===== config.mk =====
export PLATFORM = asap7
export DESIGN_NAME = tx_cpl_ring_to_bram
export DESIGN_NICKNAME = d
export VERILOG_FILES = /design/src/rtl/tx_cpl_ring_to_bram.sv
export SDC_FILE = /design/constraint.sdc
export NUM_CORES = 1
export LEC_CHECK = 0
export ABC_AREA = 0
export BUFFER_PORTS_ARGS = -buffer_cell BUFx4_ASAP7_75t_R
export CAP_MARGIN = 40
export CORE_AREA = 3 3 29.1 42.3
export CORNER = TC
export DETAILED_ROUTE_END_ITERATION = 12
export DIE_AREA = 0 0 32.1 45.3
export HOLD_SLACK_MARGIN = 10.0
export SLEW_MARGIN = 20
export SYNTH_ARGS = -nofsm -noshare
export SYNTH_HDL_FRONTEND = slang
export SYNTH_SLANG_ARGS = --single-unit

===== constraint.sdc =====
# times in ps, capacitances in fF
create_clock -name trn_clk -period 875 [get_ports trn_clk]
set_input_delay 262.5 -clock trn_clk [delete_from_list [all_inputs] [get_ports trn_clk]]
set_output_delay 262.5 -clock trn_clk [all_outputs]
set_load 1 [all_outputs]

===== src/rtl/tx_cpl_ring_to_bram.sv =====
// Walks host huge pages round-robin, issues chunk reads and writes CplD payload into the TX ring BRAM.
// Latency: 1 cycle from a TRN payload beat to wr_en; wr_addr_updated is stretched for the slower reader clock.
// Backpressure: requests are held until read_chunk_ack; a beat arriving on a full ring is dropped. Option: TX_CPL_ERR_CNT_EN.
module tx_cpl_ring_to_bram #(
    parameter int ADDR_W       = 10,
    parameter int NUM_PAGES    = 2,
    parameter int CHUNK_QW     = 64,
    parameter int PULSE_CYCLES = 3
) (
    input  logic                    trn_clk,
    input  logic                    reset_n,
    input  logic [63:0]             trn_rd,
    input  logic                    trn_rsof_n,
    input  logic                    trn_reof_n,
    input  logic                    trn_rsrc_rdy_n,
    input  logic                    trn_rdst_rdy_n,
    input  logic [64*NUM_PAGES-1:0] huge_page_addr,
    input  logic [32*NUM_PAGES-1:0] huge_page_qwords,
    input  logic [NUM_PAGES-1:0]    huge_page_status,
    output logic [NUM_PAGES-1:0]    huge_page_free,
    output logic                    read_chunk,
    output logic [63:0]             read_chunk_addr,
    output logic [9:0]              read_chunk_qwords,
    input  logic                    read_chunk_ack,
    output logic [ADDR_W-1:0]       wr_addr,
    output logic [63:0]             wr_data,
    output logic                    wr_en,
    input  logic [ADDR_W-1:0]       commited_rd_address,
    input  logic                    commited_rd_address_change,
    output logic                    wr_addr_updated
`ifdef TX_CPL_ERR_CNT_EN
    ,
    output logic [15:0]             cpl_err_cnt
`endif
);
    localparam int IDX_W = (NUM_PAGES > 2) ? 2 : 1;
    localparam int UPD_W = $clog2(PULSE_CYCLES + 1);
    localparam logic [ADDR_W-1:0] ONE = ADDR_W'(1);

    typedef enum logic [1:0] {R_IDLE, R_REQ, R_WAIT, R_ADV} req_state_t;
    typedef enum logic [1:0] {C_HDR, C_H2, C_DATA} cpl_state_t;

    req_state_t        req_state, req_next;
    cpl_state_t        cpl_state, cpl_next;
    logic [IDX_W-1:0]  idx;
    logic [31:0]       offset, page_len, rem, new_off;
    logic [63:0]       page_base;
    logic [9:0]        req_qw, rcv_cnt, chunk_qw;
    logic              page_rdy, page_done, free_ok, err_hold;
    logic              chg_s1, chg_s2;
    logic [ADDR_W-1:0] rd_addr_q, rd_ptr, free_q, wr_next_addr;
    logic              beat, sof, eof, hdr_cpld, hdr_sc, data_beat, ring_full;
    logic [UPD_W-1:0]  upd_cnt;

    assign page_base = huge_page_addr[64*idx +: 64];
    assign page_len  = huge_page_qwords[32*idx +: 32];
    assign page_rdy  = huge_page_status[idx];
    assign rem       = (offset >= page_len) ? 32'd0 : page_len - offset;
    assign chunk_qw  = (rem > 32'(CHUNK_QW)) ? 10'(CHUNK_QW) : rem[9:0];
    assign new_off   = offset + 32'(req_qw);
    assign page_done = (new_off >= page_len);
    assign free_ok   = (free_q >= ADDR_W'(CHUNK_QW));

    assign beat     = !trn_rsrc_rdy_n && !trn_rdst_rdy_n;
    assign sof      = !trn_rsof_n;
    assign eof      = !trn_reof_n;
    assign hdr_cpld = (trn_rd[62:56] == 7'b10_01010);
    assign hdr_sc   = (trn_rd[15:13] == 3'b000);

    // Account for a write already in flight so the last free slot is never overwritten.
    assign wr_next_addr = wr_addr + ADDR_W'(wr_en);
    assign ring_full    = ((wr_next_addr + ONE) == rd_ptr);
    assign wr_addr_updated = (upd_cnt != '0);

`ifdef TX_CPL_ERR_CNT_EN
    logic hdr_reject;
    assign hdr_reject = (cpl_state == C_HDR) && beat && sof && hdr_cpld && !hdr_sc;
    assign err_hold   = (cpl_err_cnt != 16'd0);

    always_ff @(posedge trn_clk) begin
        if (!reset_n)
            cpl_err_cnt <= '0;
        else if (hdr_reject && cpl_err_cnt != 16'hFFFF)
            cpl_err_cnt <= cpl_err_cnt + 16'd1;
    end
`else
    assign err_hold = 1'b0;
`endif

    always_ff @(posedge trn_clk) begin
        if (!reset_n) begin
            req_state <= R_IDLE;
            cpl_state <= C_HDR;
        end else begin
            req_state <= req_next;
            cpl_state <= cpl_next;
        end
    end

    always_comb begin
        req_next   = req_state;
        read_chunk = 1'b0;
        case (req_state)
            R_IDLE: begin
                if (page_rdy && rem == 32'd0)
                    req_next = R_ADV;
                else if (page_rdy && free_ok)
                    req_next = R_REQ;
            end
            R_REQ: begin
                read_chunk = 1'b1;
                if (read_chunk_ack)
                    req_next = R_WAIT;
            end
            R_WAIT: begin
                if (rcv_cnt == req_qw && !err_hold)
                    req_next = R_ADV;
            end
            default: req_next = R_IDLE;
        endcase
    end

    always_comb begin
        cpl_next  = cpl_state;
        data_beat = 1'b0;
        case (cpl_state)
            C_HDR: begin
                if (beat && sof && hdr_cpld && hdr_sc && !eof)
                    cpl_next = C_H2;
            end
            C_H2: begin
                if (beat)
                    cpl_next = eof ? C_HDR : C_DATA;
            end
            default: begin
                if (beat) begin
                    data_beat = 1'b1;
                    if (eof)
                        cpl_next = C_HDR;
                end
            end
        endcase
    end

    always_ff @(posedge trn_clk) begin
        if (!reset_n) begin
            idx               <= '0;
            offset            <= '0;
            req_qw            <= '0;
            rcv_cnt           <= '0;
            read_chunk_addr   <= '0;
            read_chunk_qwords <= '0;
            huge_page_free    <= '0;
        end else begin
            huge_page_free <= '0;
            if (req_state == R_IDLE && req_next != R_IDLE) begin
                req_qw  <= chunk_qw;
                rcv_cnt <= '0;
                if (req_next == R_REQ) begin
                    read_chunk_addr   <= page_base + {29'd0, offset, 3'd0};
                    read_chunk_qwords <= chunk_qw;
                end
            end else if (data_beat && (req_state == R_REQ || req_state == R_WAIT)) begin
                rcv_cnt <= rcv_cnt + 10'd1;
            end
            if (req_state == R_ADV) begin
                if (page_done) begin
                    huge_page_free[idx] <= 1'b1;
                    offset <= '0;
                    idx    <= (idx == IDX_W'(NUM_PAGES - 1)) ? '0 : idx + IDX_W'(1);
                end else begin
                    offset <= new_off;
                end
            end
        end
    end

    // The reader address is only trusted once the synchronised change strobe says it is stable.
    always_ff @(posedge trn_clk) begin
        if (!reset_n) begin
            chg_s1    <= 1'b0;
            chg_s2    <= 1'b0;
            rd_addr_q <= '0;
            rd_ptr    <= '0;
            free_q    <= '0;
        end else begin
            chg_s1    <= commited_rd_address_change;
            chg_s2    <= chg_s1;
            rd_addr_q <= commited_rd_address;
            if (chg_s2)
                rd_ptr <= rd_addr_q;
            free_q <= rd_ptr - wr_addr - ONE;
        end
    end

    always_ff @(posedge trn_clk) begin
        if (!reset_n) begin
            wr_en   <= 1'b0;
            wr_data <= '0;
            wr_addr <= '0;
            upd_cnt <= '0;
        end else begin
            wr_en   <= data_beat && !ring_full;
            if (data_beat)
                wr_data <= trn_rd;
            wr_addr <= wr_next_addr;
            if (wr_en)
                upd_cnt <= UPD_W'(PULSE_CYCLES);
            else if (upd_cnt != '0)
                upd_cnt <= upd_cnt - UPD_W'(1);
        end
    end

endmodule

==> results of run 1 <==
metal layers:
| layer | track usage, % | share of wire (%) | up-vias |
|---|---|---|---|
| M1 | - | - | 7755 |
| M6 | 0 | 0 | 0 |
| M2 | 14.8 | 40 | 10800 |
| M7 | 0 | 0 | - |
| M3 | 11.5 | 41 | 1016 |
| M5 | 1.51 | 3.4 | 4 |
| M4 | 4.45 | 16 | 144 |
layout by cell type, fill, tap and decap left out, types with 39 or more instances in the layout:
| master | count |
|---|---|
| NAND2x1 | 142 |
| XNOR2x2 | 155 |
| DFFHQNx1 | 229 |
| AND3x1 | 55 |
| OR2x2 | 74 |
| AO21x1 | 161 |
| NOR2x1 | 39 |
| OA21x2 | 70 |
| OA211x2 | 149 |
| MAJx2 | 55 |
| INVx1 | 242 |
| XOR2x2 | 53 |
| AOI21x1 | 51 |
| AND2x2 | 237 |
| BUFx4 | 425 |
| OR3x1 | 64 |
where the power goes:
group	leakage (uW)	internal, uW	switching [uW]	total (uW)
Combinational	0.239	129	96.5	226
Sequential	0.0510	338	8.04	346
Clock	0.00993	149	121	271
cell type report:
| type | count | area [um2] |
|---|---|---|
| Clock inverter | 4 | 0.642 |
| Multi-Input combinational cell | 1505 | 165 |
| Tap cell | 361 | 10.5 |
| Tie cell | 3 | 0.131 |
| Inverter | 243 | 10.7 |
| Fill cell | 4683 | 706 |
| Sequential cell | 230 | 67.1 |
| Timing Repair Buffer | 444 | 45.3 |
| Clock buffer | 20 | 5.96 |
state kept, by name (all words and copies together) (netlist names):
| signal | flops |
|---|---|
| chg_s1 | 1 |
| chg_s2 | 1 |
| cpl_state | 2 |
| free_q | 4 |
| huge_page_free | 2 |
| idx | 1 |
| offset | 32 |
| rcv_cnt | 10 |
| rd_addr_q | 10 |
| rd_ptr | 10 |
| read_chunk_addr | 64 |
| read_chunk_qwords | 7 |
| req_qw | 7 |
| req_state | 2 |
| upd_cnt | 2 |
| wr_addr | 10 |
| wr_data | 64 |
| wr_en | 1 |
cells in the mapped netlist, types with 4 or more instances:
library cell,count
AOI21x1,51
AO21x1,161
FAx1,8
AND5x1,7
OR4x1,23
OR2x2,74
AND4x1,28
NAND3x1,4
NOR2x1,39
OA211x2,149
OR5x1,10
AOI211x1,8
OA22x2,5
DFFHQNx1,230
INVx1,242
BUFx3,8
AO211x2,5
OAI22x1,6
AO32x1,12
OA21x2,70
NAND2x1,142
XOR2x2,53
AND2x2,237
OR3x1,64
MAJx2,55
XNOR2x2,155
NOR3x1,6
OAI21x1,20
AO221x1,18
BUFx2,114
AO22x1,24
AND3x1,55
kinds of logic (layout without fill, tap and decap cells):
family,count (synthesis),after routing
xor gates and xnor gates,210,210
buffers and inverters,368,711
and+or+nand+nor,691,691
other,1,3
adders and majority gates,63,63
DFF,230,230
AOI/OAI and AO/OA,541,541
stage by stage:
step	util [%]	hold slack (ps)	power, uW
after floorplan	-	48.9	504
after global placement	29.6	52.1	585
after detailed placement	29.6	51.5	586
after CTS	30.2	51.5	852
after global routing	30.2	53.4	868
final	30.2	51.0	843
final timing paths:
| kind | start | endpoint | slack (ps) | depth (start not counted) |
|---|---|---|---|---|
| min | chg_s1 | chg_s2 | 51 | 1 |
| max | huge_page_qwords[0] | read_chunk_qwords[0] | 93 | 17 |
| max reg2reg | idx | read_chunk_qwords[0] | 161 | 14 |
| min reg2reg | chg_s1 | chg_s2 | 51 | 1 |
==> results.json, run 1 <==
{
  "dr.pass1.iters": 4,
  "num_io_pins": 429,
  "cts.sinks": 230,
  "power.density_nw_per_um2": 2760,
  "clock-root-buffer": "BUFx8",
  "drive_gt1_share_pct": 52.4,
  "place_area_um2": 299,
  "period_share_pct": 89.4,
  "first_global_vias": 17700,
  "cts_buffer_depth": 3,
  "num_antenna_cells": 0,
  "path_cells": "BUFx4 > AND2x2 > AO21x1 > OR2x2 > FAx1 > INVx1 > MAJx2 > MAJx2 > AO21x1 > AO21x1 > AO21x2 > XNOR2x2 > AND5x1 > AND5x1 > AND4x1 > AND4x1 > AO32x1",
  "syn_to_final_growth_pct": 21.1,
  "hold_viol": 0,
  "yosysSeqAreaShare_pct": 26.6,
  "postCtsHoldBufs": 0,
  "cp_num_buf_inv": 2,
  "timing.max_cap.violations": 0,
  "drc": 0,
  "finalWeightedCongestion": 0.584,
  "hpwl_um": 6940,
  "synth_compound_area_share_pct": 23.9,
  "yosys.area.top_type_share_pct": 26.6,
  "vias": 19800,
  "path_common_cell": "AO21x1",
  "grt_overflow": 0,
  "clk_pin_slew_worst_paths_ps": 16,
  "relSlewSlack_pct": 33.7,
  "ys_ff_latch": 230,
  "setup_viol_count_final": 0,
  "place_inst": 2786,
  "drv_slew": 0,
  "crit_path_end_kind": "flip-flop",
  "die_area_um2": 1450,
  "synth_comb_area_leader": "simple AND/OR/NAND/NOR gates",
  "pre_cts_slack_ps": 10.6,
  "cp-start-kind": "input port",
  "crit_slowest_cell": "AND4x1",
  "cts_made_buffers": 15,
  "path_delay_family": "simple AND/OR/NAND/NOR gates",
  "outcome": "completed",
  "routed_via_density": 7.03,
  "fmax_mhz": 1280,
  "synth.cell_area_um2": 253,
  "synth_area_leaders": "DFFHQNx1 (27%), XNOR2x2 (9.8%), AND2x2 (8.2%), OA211x2 (6.9%), AO21x1 (5.6%)",
  "crit_type": "in2reg",
  "synth_simple_gate_area_share_pct": 24.8,
  "slowest_delay_ps": 51,
  "wl_m2_um": 3330,
  "syn_inst": 2104,
  "placementRows": 144,
  "globalRouteTotalUtil_pct": 6.55,
  "wl_per_cell_um": 2.96,
  "coreArea_um2": 1010,
  "grt_first_pass_wirelength_um": 11700,
  "synthAdderAreaFrac_pct": 3.50,
  "async_reset_ff_share_pct": 0,
  "yosys.area.top_type": "DFFHQNx1",
  "nNetsFinal": 2726,
  "drtIter0Drc": 401,
  "tns_ps": 0,
  "wl_m3_um": 3380,
  "port_buffers": 425,
  "fin_ws_ps": 93.0,
  "stdcell_count": 2810,
  "ant_nets": 0,
  "fp.dieH_um": 45.3,
  "finalCriticalPeriod_ps": 782,
  "post_cts_resized": 0,
  "yosys_warnings": 1,
  "cts_tree": "built",
  "worst_slew_pin_slew_ps": 212,
  "ys.flop_type": "DFFHQNx1",
  "fin_area_um2": 306,
  "hold_class": "reg2reg",
  "irDropWorstVdd_v": 0.00154,
  "path_max_fanout": 6,
  "fin_skew_ps": 10.4,
  "leakage_uw": 0.300,
  "rsz0062_at_grt": "false",
  "grt_max_degree": 111,
  "postCtsSetupBuffers": 0,
  "synth_xor_xnor_area_share_pct": 13.3,
  "fp.dieW_um": 32.1,
  "ys_types": 45,
  "cts.htree.levels": 1,
  "dr_wl_m4_um": 1330,
  "wirelength_um": 8330,
  "arrival_ps": 849,
  "worstPathRequired_ps": 942,
  "initial_core_util_pct": 25.0,
  "synth_area_per_cell_um2": 0.120,
  "clock_latency_ps": 87
}
No activity file was read; power rests on OpenSTA's default activity.
==> run 2, diff against run 1 <==
--- a/config.mk
+++ b/config.mk
@@ -6,7 +6,7 @@
 export NUM_CORES = 1
 export LEC_CHECK = 0
 export ABC_AREA = 0
-export BUFFER_PORTS_ARGS = -buffer_cell BUFx4_ASAP7_75t_R
+export BUFFER_PORTS_ARGS = -buffer_cell BUFx2_ASAP7_75t_R
 export CAP_MARGIN = 40
 export CORE_AREA = 3 3 29.1 42.3
 export CORNER = TC
==> results.json, run 2 (synthesis results as in run 1) <==
{
  "num_antenna_cells": 0,
  "path_common_cell": "AO21x1",
  "timing.rr.start": "idx",
  "path_delay_family": "simple AND/OR/NAND/NOR gates",
  "post_cts_resized": 0,
  "worstPathRequired_ps": 945,
  "finalWeightedCongestion": 0.578,
  "wl_m3_um": 3400,
  "clock_latency_ps": 88,
  "grt_max_degree": 99,
  "dr.pass1.iters": 4,
  "crit_path_end_kind": "flip-flop",
  "wl_per_cell_um": 2.96,
  "nNetsFinal": 2725,
  "placementRows": 144,
  "rr_endpoint": "read_chunk_qwords[1]",
  "postCtsHoldBufs": 0,
  "period_share_pct": 88.2,
  "hold_viol": 0,
  "cp_num_buf_inv": 2,
  "drtIter0Drc": 429,
  "fp.dieW_um": 32.1,
  "finalCriticalPeriod_ps": 771,
  "fp.dieH_um": 45.3,
  "hold_class": "reg2reg",
  "vias": 19900,
  "timing.max_cap.violations": 0,
  "rsz0062_at_grt": "false",
  "reg_top3": "read_chunk_addr (64), wr_data (64), offset (32)",
  "clk_pin_slew_worst_paths_ps": 18,
  "ant_nets": 0,
  "globalRouteTotalUtil_pct": 6.55,
  "dr_wl_m4_um": 1410,
  "startpoint": "huge_page_qwords[0]",
  "clock-root-buffer": "BUFx8",
  "port_buffers": 425,
  "outcome": "completed",
  "hpwl_um": 6950,
  "path_depth": 17,
  "wirelength_um": 8340,
  "arrival_ps": 842,
  "syn_to_final_growth_pct": 16.1,
  "drc": 0,
  "cts.htree.levels": 1,
  "r2r_setup_slack_ps": 174,
  "final_cell_mix": "BUFx2 (425), INVx1 (242), AND2x2 (237)",
  "fin_ws_ps": 104,
  "pre_cts_slack_ps": 15.2,
  "cts_made_buffers": 16,
  "path_max_fanout": 6,
  "final_common_cell": "BUFx2",
  "worst_slew_pin_slew_ps": 267,
  "crit_slowest_cell": "AND4x1",
  "drive_gt1_share_pct": 52.4,
  "crit_type": "in2reg",
  "tns_ps": 0,
  "setup_viol_count_final": 0,
  "coreArea_um2": 1010,
  "cts_buffer_depth": 3,
  "grt_first_pass_wirelength_um": 11700,
  "cts.sinks": 230,
  "cp-start-kind": "input port",
  "fin_skew_ps": 8.37,
  "power.density_nw_per_um2": 2780,
  "grt_overflow": 0,
  "filler_cell_count": 4679,
  "leakage_uw": 0.272,
  "cts_tree": "built",
  "routed_via_density": 7.09,
  "ff_latch_area_um2": 67.1,
  "cp-endpoint": "read_chunk_qwords[1]",
  "multi_input_area_um2": 165,
  "initial_core_util_pct": 25.0,
  "slowest_delay_ps": 51,
  "path_cells": "BUFx2 > AND2x2 > AO21x1 > OR2x2 > FAx1 > INVx1 > MAJx2 > MAJx2 > AO21x1 > AO21x1 > AO21x2 > XNOR2x2 > AND5x1 > AND5x1 > AND4x1 > AND4x1 > AO32x1",
  "drv_slew": 0,
  "reg2reg_depth": 16,
  "wl_m2_um": 3210,
  "first_global_vias": 17900,
  "relSlewSlack_pct": 16.4,
  "num_io_pins": 429,
  "postCtsSetupBuffers": 0,
  "die_area_um2": 1450,
  "fmax_mhz": 1300,
  "irDropWorstVdd_v": 0.00136
}
[run 2: changes by cell type in the layout (fill, tap and decap cells not counted), moves of 2 or more]
cell / before / now
BUFx24: 3 / 0
BUFx16f: 12 / 14
BUFx3: 15 / 13
BUFx4: 425 / 1
BUFx2: 1 / 425
[run 2: cell type report]
cell class              count  area share (%)
clock buffers              20            1.84
clock inverters             8           0.447
inverters                 243            3.64
multi-input cells        1505            56.4
flip-flops and latches    230            22.9
well taps                 361            3.59
tie cells                   3          0.0447
repair buffers            442            11.2
[run 2: where the power goes]
group | switching (uW) | internal (uW) | total, uW
Clock | 130 | 136 | 266
Sequential | 8.20 | 338 | 347
Combinational | 96.3 | 108 | 204
Total | 234 | 582 | 817
[run 2: how the worst min path moves through the flow]
stage | startpoint | to | slack (ps) | cells past startpoint
global route | chg_s1 | chg_s2 | 52 | 1
CTS | chg_s1 | chg_s2 | 49 | 1
detailed placement | chg_s1 | chg_s2 | 49 | 1
global placement | chg_s1 | chg_s2 | 50 | 1
finish | chg_s1 | chg_s2 | 48 | 1
floorplan | chg_s1 | chg_s2 | 49 | 1
[run 2: worst reg2reg max path: cells and delay by family (launching register included)]
kind	cells	stage delay (ps)
buffers and inverters	2	94
DFF	1	94
and+or+nand+nor	7	254
AOI/OAI and AO/OA	4	133
adders and majority gates	3	113
[run 2: per-stage QoR]
stage	std cells	utilization, %	hold WS, ps	instance area (um2)	total power (uW)
after floorplan	2106	-	48.9	253	504
after global placement	2784	28.3	49.5	287	564
after detailed placement	2784	28.3	49.3	287	565
after CTS	2812	29.0	48.9	293	826
after global routing	2812	29.0	51.6	293	843
final	2812	29.0	48.4	293	817
[run 2: per-layer routing]
layer  GRT usage [%]  share of wire, %
M7                 0                 0
M6                 0                 0
M5              1.71               3.8
M4              4.69                17
M3              11.5                41
M2              14.4                38
==> run 3, diff against run 2 <==
--- a/config.mk
+++ b/config.mk
@@ -13,6 +13,7 @@
 export DETAILED_ROUTE_END_ITERATION = 12
 export DIE_AREA = 0 0 32.1 45.3
 export HOLD_SLACK_MARGIN = 10.0
+export RECOVER_POWER = 50
 export SLEW_MARGIN = 20
 export SYNTH_ARGS = -nofsm -noshare
 export SYNTH_HDL_FRONTEND = slang
==> results.json, run 3 (synthesis results as in run 1) <==
{
  "swShare_pct": 28.6,
  "startpoint": "huge_page_qwords[0]",
  "tns_ps": 0,
  "hold_viol": 0,
  "setup_viol_count_final": 0,
  "placementRows": 144,
  "worst_slew_pin_slew_ps": 487,
  "hp-start": "chg_s1",
  "min_path_cells": 1,
  "hold_class": "reg2reg",
  "r2r_setup_slack_ps": 171,
  "pwr-share-comb_pct": 25.0,
  "power_uw": 817,
  "relSlewSlack_pct": -52.1,
  "cts.sinks": 230,
  "routed_via_density": 7.08,
  "drv_slew": 193,
  "wirelength_um": 8350,
  "postCtsHoldBufs": 0,
  "path_common_cell": "AO21x1",
  "intPower_uw": 582,
  "grt_first_pass_wirelength_um": 11700,
  "slowest_delay_ps": 51,
  "path_depth": 17,
  "irDropWorstVdd_v": 0.00141,
  "clk_pin_slew_worst_paths_ps": 18,
  "num_io_pins": 429,
  "outcome": "finished, violations left",
  "globalRouteTotalUtil_pct": 6.55,
  "power.density_nw_per_um2": 2790,
  "fp.dieW_um": 32.1,
  "cp-start-kind": "input port",
  "timing.rr.start": "idx",
  "rsz0062_at_grt": "false",
  "p_clk_share_pct": 32.5,
  "path_cells": "BUFx2 > AND2x2 > AO21x1 > OR2x2 > FAx1 > INVx1 > MAJx2 > MAJx2 > AO21x1 > AO21x1 > AO21x2 > XNOR2x2 > AND5x1 > AND5x1 > AND4x1 > AND4x1 > AO32x1",
  "power.switching_uw": 234,
  "cts_made_buffers": 16,
  "final_cell_mix": "BUFx2 (429), INVx1 (242), AND2x2 (237)",
  "holdPathEnd": "chg_s2",
  "path_delay_family": "simple AND/OR/NAND/NOR gates",
  "wl_per_cell_um": 2.97,
  "cts.htree.levels": 1,
  "ant_nets": 0,
  "final_common_cell": "BUFx2",
  "arrival_ps": 842,
  "syn_to_final_growth_pct": 16.1,
  "finalWeightedCongestion": 0.578,
  "reg_top3": "read_chunk_addr (64), wr_data (64), offset (32)",
  "postCtsSetupBuffers": 0,
  "filler_cell_count": 4678,
  "initial_core_util_pct": 25.0,
  "port_buffers": 425,
  "crit_slowest_cell": "AND4x1",
  "whs_ps": 48.4,
  "period_share_pct": 88.3,
  "nNetsFinal": 2725,
  "crit_type": "in2reg",
  "first_global_vias": 17900,
  "post_cts_resized": 0,
  "fin_skew_ps": 8.22,
  "ff_latch_area_um2": 67.1,
  "violations": "slew limit",
  "clock_latency_ps": 88,
  "seqPwrFrac_pct": 42.4,
  "multi_input_area_um2": 165,
  "fp.dieH_um": 45.3,
  "drc": 0,
  "cp_num_buf_inv": 2,
  "clock-root-buffer": "BUFx8",
  "num_antenna_cells": 0,
  "finalCriticalPeriod_ps": 772,
  "cts_tree": "built",
  "reg2reg_depth": 16,
  "grt_overflow": 0,
  "leakage_uw": 0.272,
  "drive_gt1_share_pct": 52.4,
  "fmax_mhz": 1290,
  "cts_buffer_depth": 3,
  "hpwl_um": 6950,
  "dr.pass1.iters": 4,
  "vias": 19900,
  "coreArea_um2": 1010,
  "die_area_um2": 1450,
  "crit_path_end_kind": "flip-flop",
  "worstPathRequired_ps": 945,
  "timing.max_cap.violations": 0,
  "rr_endpoint": "read_chunk_qwords[1]",
  "grt_max_degree": 99,
  "path_max_fanout": 6,
  "drtIter0Drc": 457
}
==> run 3: cell count changes in the layout (fill, tap and decap cells not counted) <==
cell | before | now
BUFx3 | 13 | 11
BUFx6f | 4 | 3
BUFx2 | 425 | 429
BUFx4 | 1 | 0
==> run 3: final cells by class <==
class | count | area share [%]
timing repair buffer | 442 | 11.1
tap | 361 | 3.59
tie | 3 | 0.0448
inverter | 243 | 3.64
multi-input combinational | 1505 | 56.4
sequential | 230 | 22.9
clock buffer | 20 | 1.84
clock inverter | 8 | 0.448
==> run 3: worst max path at each step <==
stage,slack (ps),endpoint
detailed placement,15,read_chunk_qwords[1]
global placement,19,read_chunk_qwords[1]
global route,93,read_chunk_qwords[1]
CTS,111,read_chunk_qwords[1]
finish,103,read_chunk_qwords[1]
floorplan,62,read_chunk_addr[54]
==> run 3: worst register-to-register path: stages, from the launching register on <==
cell and delay (ps):
DFFHQNx3 94, BUFx3 59, AND2x2 45, AO21x1 32
INVx1 35, FAx1 40, MAJx2 42, MAJx2 32
OA21x2 33, NOR2x1 18, OR3x1 23, AND3x1 27
OA222x2 34, AND5x1 43, AND4x1 48, AND4x1 51
AO32x1 35
==> run 3: power groups by stage <==
stage               clock [uW]  sequential [uW]  combinational (uW)
finish                     266              347                 205
global route               280              346                 217
CTS                        271              347                 208
detailed placement           0              357                 207
global placement             0              357                 207
floorplan                    0              355                 148
==> run 3: per-stage QoR <==
step                      area (um2)  util (%)  std cells  setup slack, ps
after detailed placement         287      28.3       2784             15.2
final                            293      29.0       2812              103
after floorplan                  253         -       2106             61.7
after global placement           287      28.3       2784             19.2
after global routing             293      29.0       2812             93.0
after CTS                        293      29.0       2812              111
==> run 3: metal layers <==
layer  track usage [%]  part of all wire [%]  vias up  wire length (um)
M2                14.4                    38    10900              3190
M3                11.5                    41     1136              3410
M7                   0                     0        -                 0
M4                4.69                    17      143              1440
M1                   -                     -     7757                 -
M6                   0                     0        0                 0
M5                1.71                   3.8        4               315
